--- src/rtl/hilo_div_seq_pkg.sv ---
// Shared definitions for the HI/LO sequential divide controller.
// Holds the FSM state encoding and the divide-by-zero quotient constant.
// No logic; imported by the controller.
package hilo_div_seq_pkg;

    // Controller states: accept dividend, load divisor, let divider settle, commit result
    typedef enum logic [1:0] {
        S_IDLE   = 2'd0,
        S_LOAD_Q = 2'd1,
        S_WAIT   = 2'd2,
        S_WRITE  = 2'd3
    } state_t;

    // Quotient reported when the divisor is zero
    localparam logic [31:0] DIVZ_LO = 32'hFFFF_FFFF;

    // Settle counter width; covers SETTLE up to 15
    localparam int CNT_W = 4;

endpackage

--- src/rtl/hilo_div_seq.sv ---
// Sequences one divide through an external combinational divider into HI/LO.
// Latency: done high after edge SETTLE+2 (nonzero divisor) or edge 2 (zero divisor).
// No backpressure: start is sampled only in IDLE and ignored while busy.
module hilo_div_seq #(
    parameter int SETTLE = 2
) (
    input  logic        Clock,
    input  logic        clear,
    input  logic        start,
    input  logic [31:0] BusMuxOut,
    input  logic [31:0] Zhi_in,
    input  logic [31:0] Zlo_in,
    output logic [31:0] D_out,
    output logic [31:0] Q_out,
    output logic [31:0] HI,
    output logic [31:0] LO,
    output logic        busy,
    output logic        done,
    output logic        div_zero
);
    import hilo_div_seq_pkg::*;

    // Counter reload: WAIT spends SETTLE cycles before moving to WRITE
    localparam logic [CNT_W-1:0] CNT_INIT = CNT_W'(SETTLE - 1);

    state_t           state;
    state_t           state_nxt;
    logic [CNT_W-1:0] cnt;

    logic load_d;
    logic load_q;
    logic cnt_dec;
    logic write_res;
    logic divisor_zero;

    // Divisor is held in Q_out from LOAD_Q through WRITE, so it can be tested at WRITE
    assign divisor_zero = (Q_out == 32'd0);

    // State register; clear aborts any operation in flight
    always_ff @(posedge Clock) begin
        if (clear) begin
            state <= S_IDLE;
        end else begin
            state <= state_nxt;
        end
    end

    // Next-state decode; a zero divisor skips the settle wait entirely
    always_comb begin
        state_nxt = state;
        case (state)
            S_IDLE:   if (start) state_nxt = S_LOAD_Q;
            S_LOAD_Q: state_nxt = (BusMuxOut == 32'd0) ? S_WRITE : S_WAIT;
            S_WAIT:   if (cnt == '0) state_nxt = S_WRITE;
            S_WRITE:  state_nxt = S_IDLE;
            default:  state_nxt = S_IDLE;
        endcase
    end

    // Per-state datapath strobes
    always_comb begin
        load_d    = 1'b0;
        load_q    = 1'b0;
        cnt_dec   = 1'b0;
        write_res = 1'b0;
        case (state)
            S_IDLE:   load_d    = start;
            S_LOAD_Q: load_q    = 1'b1;
            S_WAIT:   cnt_dec   = (cnt != '0);
            S_WRITE:  write_res = 1'b1;
            default:  ;
        endcase
    end

    // Operand, counter, result and status registers
    always_ff @(posedge Clock) begin
        if (clear) begin
            D_out    <= '0;
            Q_out    <= '0;
            HI       <= '0;
            LO       <= '0;
            busy     <= 1'b0;
            done     <= 1'b0;
            div_zero <= 1'b0;
            cnt      <= '0;
        end else begin
            done <= 1'b0;
            if (load_d) begin
                D_out    <= BusMuxOut;
                busy     <= 1'b1;
                div_zero <= 1'b0;
            end
            if (load_q) begin
                Q_out <= BusMuxOut;
                cnt   <= CNT_INIT;
            end
            if (cnt_dec) begin
                cnt <= cnt - 1'b1;
            end
            if (write_res) begin
                busy <= 1'b0;
                done <= 1'b1;
                if (divisor_zero) begin
                    // Divider output is meaningless here; report dividend as remainder
                    HI       <= D_out;
                    LO       <= DIVZ_LO;
                    div_zero <= 1'b1;
                end else begin
                    HI <= Zhi_in;
                    LO <= Zlo_in;
                end
            end
        end
    end

endmodule

--- config.mk ---
export PLATFORM = ihp-sg13g2
export DESIGN_NAME = hilo_div_seq
export DESIGN_NICKNAME = d
export VERILOG_FILES = /design/src/rtl/hilo_div_seq_pkg.sv /design/src/rtl/hilo_div_seq.sv
export SDC_FILE = /design/constraint.sdc
export NUM_CORES = 1
export LEC_CHECK = 0
export BUFFER_PORTS_ARGS = -buffer_cell sg13g2_buf_2
export CORE_ASPECT_RATIO = 2
export CORE_MARGIN = 20
export CORE_UTILIZATION = 45
export CTS_CLUSTER_SIZE = 8
export DETAILED_ROUTE_END_ITERATION = 8
export GPL_ROUTABILITY_DRIVEN = 0
export PLACE_DENSITY_LB_ADDON = 0.15
export SKIP_LAST_GASP = 1
export SLEW_MARGIN = 15
export SYNTH_ARGS = -nofsm -noshare
export SYNTH_HDL_FRONTEND = slang
export SYNTH_SLANG_ARGS = --single-unit
--- constraint.sdc ---
create_clock -name Clock -period 3 [get_ports Clock]
set_clock_uncertainty 0.1 [all_clocks]
set_input_delay 0.15 -clock Clock [delete_from_list [all_inputs] [get_ports Clock]]
set_output_delay 0.15 -clock Clock [all_outputs]
set_load 0.02 [all_outputs]
==> flow_metrics.py, run 1 <==
metrics = {
    "global_route": {
        "grt_max_degree": 17,
        "antenna_found_initial": 0,
        "grt_pass1_wl_um": 47330,
        "overflow": 0,
        "grt.total_usage_pct": 10.04,
        "grt_pass1_vias": 6851,
    },
    "power": {
        "combPwrFrac_pct": 12.0,
        "p_seq_share_pct": 47.7,
        "clockPowerShare_pct": 40.3,
        "power.internal_uw": 4464,
        "p_leak_uw": 0.6294,
        "swShare_pct": 20.12,
        "power_density_nw_per_um2": 307.6,
        "power_uw": 5589,
        "power.net_switching_uw": 1124,
        "worst_ir_drop_vdd_mv": 8.220,
    },
    "place": {
        "hpwlAfterDp_um": 23450,
        "dpl-instance-area_um2": 15010,
        "io_buffers": 229,
    },
    "logic_synthesis": {
        "synth_xor_area_share_pct": 0,
        "yosys_warnings": 1,
        "synth_top_area_share_pct": 56.13,
        "ys.flop_type": "dfrbpq_1",
        "synth_compound_area_share_pct": 11.87,
        "ys_seq_elements": 137,
        "synth_area_um2": 11960,
        "synth.avg_cell_area_um2": 16.07,
        "synth_mux_area_share_pct": 0.1517,
        "synth_top_area_cell": "dfrbpq_1",
        "synth_comb_area_leader": "simple AND/OR/NAND/NOR gates",
        "yosys.area_share.simple_pct": 23.72,
        "synthCells": 744,
        "synth_area_leaders": "dfrbpq_1 56%, nand2_1 10%, a21oi_1 5.2%, nor2_1 4.2%, a221oi_1 4.0%",
        "ys_seq_area_share_pct": 56.13,
        "yosysUniqueCellTypes": 27,
    },
    "final_layout": {
        "fillers": 1228,
        "diodes": 0,
        "area_delta_synth_final_pct": 51.94,
        "nets": 1373,
        "fin_area_um2": 18170,
        "multi_input_area_um2": 4273,
        "regArea_um2": 6711,
        "drive_above_1_share_pct": 22.48,
    },
    "sta": {
        "min_period_ps": 1729,
        "rsz0062_at_grt": "false",
        "drv_fanout": 1,
        "min_period_over_period_pct": 57.62,
        "slew_viol_final": 0,
        "clock.fmax_ghz": 0.5785,
        "fin_setup_tns_ps": 0,
        "worst_pin_slew_ps": 454.4,
        "setup_viol": 0,
        "relSlewSlack_pct": 81.88,
        "hold_viol_final": 0,
    },
    "floorplan": {
        "core-area_um2": 26020,
        "dieArea_um2": 42000,
        "rows": 60,
        "start_util_pct": 45.96,
        "die_height_um": 270.5,
        "io_pins": 230,
        "die_x_um": 155.3,
        "taps": 0,
    },
    "route": {
        "drc_errors": 0,
        "vias_per_cell": 5.282,
        "metal2_length_um": 15910,
        "drtIter0Drc": 398,
        "antenna_left": 0,
        "route.metal3.wl_um": 13940,
        "routed-wl-metal4_um": 1272,
        "wl_per_cell_um": 24.30,
        "vias": 6766,
        "first_pass_iters": 4,
        "wirelength_um": 31130,
    },
    "clock_tree": {
        "cts_resized": 0,
        "cts_buffer_depth": 3,
        "clkSinkCount": 137,
        "insertion_delay_ps": 370,
        "cts-root-buf": "buf_8",
        "cts.reportedPaths.clkPinSlew_ps": 20,
        "h-tree-depth": 5,
        "cts_buffers": 49,
        "tritoncts": "done",
    },
    "worst_setup_path": {
        "cp.required_ps": 3130,
        "critPathLaunchType": "register",
        "crit_path_end_kind": "register",
        "r2r-start": "Q_out[26]",
        "critical_path_class": "register to register",
        "crit_fanout": 8,
        "r2r_cells": 7,
        "crit_path_start": "Q_out[26]",
        "arrival_ps": 1860,
    },
    "hold_path": {
        "hold_path_depth": 2,
        "hold_path.class": "register to register",
        "min_from": "cnt[3]",
    },
    "run": {
        "drv_cap": 0,
    },
    "status": {
        "status": "complete, but fails checks",
        "violations": "max-fanout violations",
    },
}
## logic make-up (layout without fill, tap and decap cells)
| group | Yosys count | count (layout) |
|---|---|---|
| multiplexers | 1 | 1 |
| AO/OA/AOI/OAI | 136 | 136 |
| buffers and inverters | 133 | 534 |
| AND/OR/NAND/NOR | 336 | 336 |
| other | 1 | 137 |
| flip-flops | 137 | 137 |
## worst max-delay path, stage by stage (launching register included)
cell and delay [ps]:
dfrbpq_1 190, nor4_2 210, nand4_1 330, buf_1 200, buf_1 150, buf_1 180, o21ai_1 130, nand3_1 100
## power by group through the flow
stage	clock [µW]	sequential (µW)	combinational [µW]
4_1_cts	2280	2670	661
3_3_place_gp	0	2680	578
2_1_floorplan	0	2730	330
6_report	2250	2670	672
5_1_grt	2380	2670	736
3_5_place_dp	0	2690	580
## repair_timing
item,4_1_cts,5_1_grt
hold buffers,98,0
endpoints found under the hold margin,129,0
setup buffers,0,0
## metal layers
layer	vias to the layer above	track usage (%)	part of all wire, %
Metal1	3552	-	-
Metal2	3035	25.56	51
Metal3	179	15.34	45
Metal4	0	0.4790	4.1
Metal5	-	0	0
## through the flow
| stage | hold slack (ps) | cells | util (%) | setup WS, ps |
|---|---|---|---|---|
| 3_5_place_dp | 179.2 | 1125 | 57.71 | 1317 |
| 5_1_grt | 199.4 | 1281 | 69.83 | 1077 |
| 3_3_place_gp | 171.5 | 1125 | 57.71 | 1356 |
| 2_1_floorplan | 155.8 | 880 | - | 1781 |
| 6_report | 184.5 | 1281 | 69.83 | 1271 |
| 4_1_cts | 189.2 | 1281 | 69.83 | 1291 |
## cell usage in the layout, fill, tap and decap left out, drive strengths merged
master	n
a21oi	69
a221oi	33
and2	1
and4	2
buf	359
dfrbpq	137
dlygate4sd3	98
inv	77
mux2	1
nand2	166
nand2b	3
nand3	32
nand3b	1
nand4	37
nor2	69
nor2b	1
nor3	3
nor4	18
o21ai	34
or2	1
or3	1
or4	1
tiehi	137
## flip-flops by register name (all words and copies together), names as in the netlist
signal,count
done,1
cnt,4
LO,32
D_out,32
div_zero,1
state,2
busy,1
HI,32
Q_out,32
## area by class of cell
cell class                      count  area share, %
Clock buffer                       49          8.279
Clock inverter                      9         0.2696
Inverter                           68          2.037
Multi-Input combinational cell    473          23.52
Sequential cell                   137          36.94
Tie cell                          137          5.473
Timing Repair Buffer              408          23.48
## worst paths after layout
kind	end	slack [ps]
setup / recovery	HI[10]	1270
hold / removal	cnt[3]	180
setup reg to reg	HI[10]	1270
hold reg to reg	cnt[3]	180
## Yosys cell counts, types with 2 or more instances
cell / number
a221oi_1: 33
buf_8: 5
o21ai_1: 34
buf_2: 23
and4_1: 2
nand2_1: 165
nor3_1: 3
inv_1: 68
nand2b_1: 3
nor4_2: 8
nand4_1: 37
nor4_1: 10
nor2_1: 69
dfrbpq_1: 137
a21oi_1: 68
nand3_1: 32
buf_1: 37
(Power assumes the default switching activity.)
==> run 2: changes to the inputs <==
Clock period 3 ns to 1.8 ns, I/O delays scaled along.
==> run 2 against run 1 <==
The flow still finishes with violations (max-fanout violations). Hold slack about the same. Critical path depth fell by 1. Clock-buffer cell count unchanged. Core utilization rose by 0.60 points. First-iteration DRC count increased by 12%. Non-clock buffer count increased by 17. Combinational power up 73%. Routed wire length is 3.2% higher. Via count grew 0.89%. Global-route usage is 0.30 points higher. Sequential power grew 67%. Largest power group unchanged. Highest routed layer unchanged.
==> flow_metrics.py, run 2 (same netlist as run 1, synthesis figures left out) <==
metrics = {
    "floorplan": {
        "die_height_um": 270.5,
        "dieArea_um2": 42000,
        "start_util_pct": 45.96,
        "taps": 0,
        "io_pins": 230,
        "core-area_um2": 26020,
        "die_x_um": 155.3,
        "rows": 60,
    },
    "place": {
        "preCtsSetupSlack_ps": 257.5,
        "io_buffers": 229,
        "dpl.cell_count": 1142,
        "hpwlAfterDp_um": 23910,
        "dpl-instance-area_um2": 15170,
    },
    "route": {
        "drtIter0Drc": 444,
        "vias": 6826,
        "routed-wl-metal4_um": 1168,
        "drc_errors": 0,
        "vias_per_cell": 5.259,
        "route.metal3.wl_um": 13960,
        "wirelength_um": 32110,
        "wl_per_cell_um": 24.74,
        "metal2_length_um": 16990,
        "antenna_left": 0,
        "first_pass_iters": 5,
    },
    "global_route": {
        "grt_pass1_vias": 7074,
        "grt_max_degree": 17,
        "overflow": 0,
        "grt_pass1_wl_um": 48700,
        "antenna_found_initial": 0,
        "grt.total_usage_pct": 10.35,
    },
    "clock_tree": {
        "cts_buffers": 49,
        "clkSinkCount": 137,
        "tritoncts": "done",
        "cts_buffer_depth": 3,
        "postCtsSetupRepairBufs": 0,
        "cts_resized": 0,
        "insertion_delay_ps": 370,
        "cts.reportedPaths.clkPinSlew_ps": 20,
        "h-tree-depth": 5,
        "cts-root-buf": "buf_8",
    },
    "hold_path": {
        "hold_path.class": "register to register",
    },
    "worst_setup_path": {
        "critPathLaunchType": "register",
        "cp.required_ps": 1950,
        "crit_path_end_kind": "register",
        "arrival_ps": 1790,
        "crit_fanout": 7,
        "critical_path_class": "register to register",
    },
    "power": {
        "power.net_switching_uw": 1893,
        "worst_ir_drop_vdd_mv": 12.11,
        "swShare_pct": 20.24,
        "power_density_nw_per_um2": 510.5,
        "p_seq_share_pct": 47.6,
        "combPwrFrac_pct": 12.4,
        "clockPowerShare_pct": 40.0,
        "p_leak_uw": 0.6139,
        "power.internal_uw": 7461,
    },
    "sta": {
        "drv_fanout": 1,
        "relSlewSlack_pct": 86.88,
        "layout_setup_ws_ps": 155.9,
        "setup_viol": 0,
        "clock.fmax_ghz": 0.6082,
        "rsz0062_at_grt": "false",
        "hold_viol_final": 0,
        "min_period_ps": 1644,
        "slew_viol_final": 0,
        "fin_setup_tns_ps": 0,
        "worst_pin_slew_ps": 328.9,
        "min_period_over_period_pct": 91.34,
    },
    "run": {
        "drv_cap": 0,
    },
    "final_layout": {
        "final_common_cell": "buf_2",
        "diodes": 0,
        "fin_area_um2": 18320,
        "area_delta_synth_final_pct": 53.25,
        "final_util_pct": 70.43,
        "drive_above_1_share_pct": 22.73,
        "final_cells": 1298,
        "nets": 1390,
        "layout_common_cells": "234 x buf_2, 165 x nand2_1, 137 x dfrbpq_1, 137 x tiehi, 98 x dlygate4sd3_1",
    },
    "status": {
        "status": "complete, but fails checks",
        "violations": "max-fanout violations",
    },
}
==> run 2: changes by cell type in the layout (fill, tap and decap cells not counted) <==
cell,previous run,this run
buf_1,81,91
buf_2,229,234
buf_4,0,1
buf_8,33,34
==> run 2: routing by layer <==
metal,GRT usage [%],share of wire (%)
Metal2,27.49,53
Metal3,15.15,43
Metal4,0.1851,3.6
Metal5,0,0
==> run 2: path summary, 6_finish.rpt <==
path | from | to | depth (start not counted) | slack, ps
worst min register to register | cnt[3] | cnt[3] | 2 | 180
worst max register to register | state[1] | LO[14] | 6 | 160
worst max-delay path | state[1] | LO[14] | 6 | 160
worst min-delay path | cnt[3] | cnt[3] | 2 | 180
==> run 2: power by group through the flow <==
stage / Combinational [µW] / Sequential [µW] / Clock [µW]
floorplan: 550 / 4550 / 0
global placement: 1000 / 4480 / 0
detailed placement: 1010 / 4480 / 0
CTS: 1150 / 4450 / 3770
global route: 1270 / 4460 / 3920
finish: 1160 / 4450 / 3750
==> run 2: final cells by class <==
cell class                 instances  area [µm²]
timing repair buffer             425        4422
multi-input combinational        473        4273
clock buffer                      49        1504
clock inverter                     9       48.99
tie                              137       994.3
sequential                       137        6711
inverter                          68       370.1
fill                            1262        7695
==> run 2: worst max-delay path, stage by stage (launching register included) <==
cell,delay [ps]
dfrbpq_1,240
buf_1,170
nand2_1,220
buf_2,170
buf_1,100
a221oi_1,140
dlygate4sd3_1,390
==> run 2: stage by stage <==
step	hold WS [ps]	total power, µW
2_1_floorplan	95.76	5100
4_1_cts	166.2	9370
5_1_grt	173.8	9658
6_report	184.4	9354
3_5_place_dp	161.0	5489
3_3_place_gp	155.6	5480
==> run 2: timing repair <==
item / in CTS / in global routing
hold buffers: 98 / 0
hold endpoints to repair: 129 / 0
endpoints found under the setup margin: 0 / 0
==> run 3: changes to the inputs <==
Settings changed: ABC_AREA from default to 1.
==> run 3 against run 2 <==
The flow still finishes with violations (max-fanout violations). Critical path depth up 5. Routed wire length down 3.2%. Synthesized cell count down 1.5%. Core utilization down 0.72 points.
==> flow_metrics.py, run 3 <==
metrics = {
    "worst_setup_path": {
        "crit_family": "simple AND/OR/NAND/NOR gates",
        "cp.required_ps": 1940,
        "critPathLaunchType": "register",
        "cp.buffers_inverters": 3,
        "slowest_delay_ps": 410,
        "cp_slowest_cell": "dlygate4sd3_1",
        "crit_fanout": 8,
        "cp_cell_sequence": "nor2_2 > nand2_2 > nor2_2 > inv_1 > nor2_2 > nand2_2 > buf_1 > nand2_2 > nand3_1 > dlygate4sd3_1 > nand2_1",
        "critical_path_class": "register to register",
        "arrival_ps": 1820,
        "crit_path_end_kind": "register",
    },
    "power": {
        "worst_ir_drop_vdd_mv": 11.49,
        "power_density_nw_per_um2": 516.2,
        "p_leak_uw": 0.6405,
    },
    "sta": {
        "layout_setup_ws_ps": 127.5,
        "min_period_over_period_pct": 92.92,
        "hold_viol_final": 0,
        "relSlewSlack_pct": 89.54,
        "slew_viol_final": 0,
        "worst_pin_slew_ps": 262.2,
        "drv_fanout": 1,
        "clock.fmax_ghz": 0.5979,
        "rsz0062_at_grt": "false",
        "fin_setup_tns_ps": 0,
        "setup_viol": 0,
        "min_period_ps": 1673,
    },
    "clock_tree": {
        "clkSinkCount": 137,
        "tritoncts": "done",
        "cts_buffer_depth": 3,
        "cts.reportedPaths.clkPinSlew_ps": 20,
        "cts_buffers": 49,
        "cts-root-buf": "buf_8",
        "h-tree-depth": 5,
        "insertion_delay_ps": 360,
    },
    "final_layout": {
        "layout_common_cells": "234 x buf_2, 137 x dfrbpq_1, 137 x tiehi, 120 x nand2_1, 110 x inv_1",
        "final_cells": 1283,
        "area_delta_synth_final_pct": 52.01,
        "nets": 1375,
        "drive_above_1_share_pct": 29.46,
        "fillers": 1238,
        "final_common_cell": "buf_2",
        "diodes": 0,
    },
    "logic_synthesis": {
        "yosysMostFrequentCell": "dfrbpq_1",
        "ys.flop_type": "dfrbpq_1",
        "synth_area_um2": 11930,
        "yosysUniqueCellTypes": 22,
        "synth_top_area_share_pct": 56.26,
        "ys_seq_elements": 137,
        "synth_top_area_cell": "dfrbpq_1",
        "yosys_warnings": 1,
        "synthCells": 733,
        "synth_area_leaders": "dfrbpq_1 56%, nand2_1 7.3%, nand2_2 5.8%, a21oi_1 5.4%, o21ai_1 4.9%",
        "synth.avg_cell_area_um2": 16.28,
        "synthTopCellsByCount": "137 x dfrbpq_1, 120 x nand2_1, 101 x inv_1",
        "ys_seq_area_share_pct": 56.26,
    },
    "hold_path": {
        "hold_path.class": "register to register",
    },
    "route": {
        "routed-wl-metal4_um": 822,
        "vias_per_cell": 4.887,
        "metal2_length_um": 16830,
        "vias": 6270,
        "first_pass_iters": 4,
        "route.metal3.wl_um": 13390,
        "wl_per_cell_um": 24.22,
        "drtIter0Drc": 288,
        "drc_errors": 0,
        "top_layer_used": "Metal5",
        "antenna_left": 0,
        "wirelength_um": 31080,
    },
    "global_route": {
        "overflow": 0,
        "grt.total_usage_pct": 10.01,
        "grt_pass1_vias": 6491,
        "antenna_found_initial": 0,
        "grt_max_degree": 17,
        "grt_pass1_wl_um": 46240,
    },
    "floorplan": {
        "start_util_pct": 45.86,
        "dieArea_um2": 41930,
        "rows": 60,
        "die_x_um": 155.1,
        "core-area_um2": 26020,
        "io_pins": 230,
        "die_height_um": 270.3,
        "taps": 0,
    },
    "status": {
        "status": "complete, but fails checks",
        "violations": "max-fanout violations",
    },
    "place": {
        "hpwlAfterDp_um": 23930,
        "preCtsSetupSlack_ps": 372.2,
        "io_buffers": 229,
        "dpl.cell_count": 1122,
    },
    "run": {
        "drv_cap": 0,
    },
}
## run 3: changes by cell type in the layout (fill, tap and decap cells not counted), sizes merged, moves of 8 or more
| cell | before | now |
|---|---|---|
| o21ai | 34 | 64 |
| nor2 | 69 | 38 |
| nand2 | 166 | 184 |
| nand4 | 37 | 2 |
| a22oi | 0 | 29 |
| buf | 376 | 349 |
| nor3 | 3 | 11 |
| nor4 | 18 | 2 |
| inv | 77 | 116 |
| a221oi | 33 | 1 |
## run 3: worst min-delay path: cells and delay by family, from the launching register on
kind / cells / cell delay, ps
DFF: 1 / 170
and+or+nand+nor: 2 / 80
## run 3: final cells by class
| class | instances | area (µm²) | area share (%) |
|---|---|---|---|
| Timing Repair Buffer | 403 | 4300 | 23.71 |
| Sequential cell | 137 | 6711 | 37.00 |
| Tie cell | 137 | 994.3 | 5.482 |
| Clock buffer | 49 | 1504 | 8.293 |
| Multi-Input combinational cell | 441 | 3984 | 21.97 |
| Inverter | 107 | 593.3 | 3.271 |
| Clock inverter | 9 | 48.99 | 0.2701 |
## run 3: worst paths after layout
path / slack (ps) / startpoint / to / depth (start not counted)
worst max-delay path: 130 / Q_out[14] / HI[11] / 11
worst min-delay path: 190 / HI[21] / HI[21] / 2
worst max register to register: 130 / Q_out[14] / HI[11] / 11
worst min register to register: 190 / HI[21] / HI[21] / 2
## run 3: kinds of logic (layout without fill, tap and decap cells)
kind of cell / count (synthesis) / count (layout) / synth area share [%]
buf+inv: 154 / 568 / 10.33
other cells: 1 / 137 / 0.06083
simple gates: 275 / 275 / 20.21
compound gates: 166 / 166 / 13.15
flops: 137 / 137 / 56.26
## run 3: what timing repair did
action | CTS | global route
endpoints found under the setup margin | 0 | 3
hold buffers | 103 | 0
setup buffers | 0 | 0
endpoints found under the hold margin | 135 | 0
resized for setup | 0 | 1
## run 3: metrics by stage
step           power (µW)  util, %  instance area [µm²]  hold WS (ps)
2_1_floorplan        5106        -                12920         89.50
3_3_place_gp         5482    57.26                14900         181.0
3_5_place_dp         5493    57.26                14900         183.2
4_1_cts              9393    69.69                18130         173.0
5_1_grt              9657    69.71                18140         180.2
6_report             9362    69.71                18140         189.2
## run 3: power breakdown
part           switching [µW]  internal (µW)
Sequential                102           4430
Clock                    1110           2640
Combinational             616            460
Total                    1830           7530
## run 3: per-layer routing
layer | GRT usage, % | vias up
Metal1 | - | 3421
Metal2 | 26.58 | 2738
Metal3 | 14.71 | 108
Metal4 | 0.1197 | 3
Metal5 | 0 | -
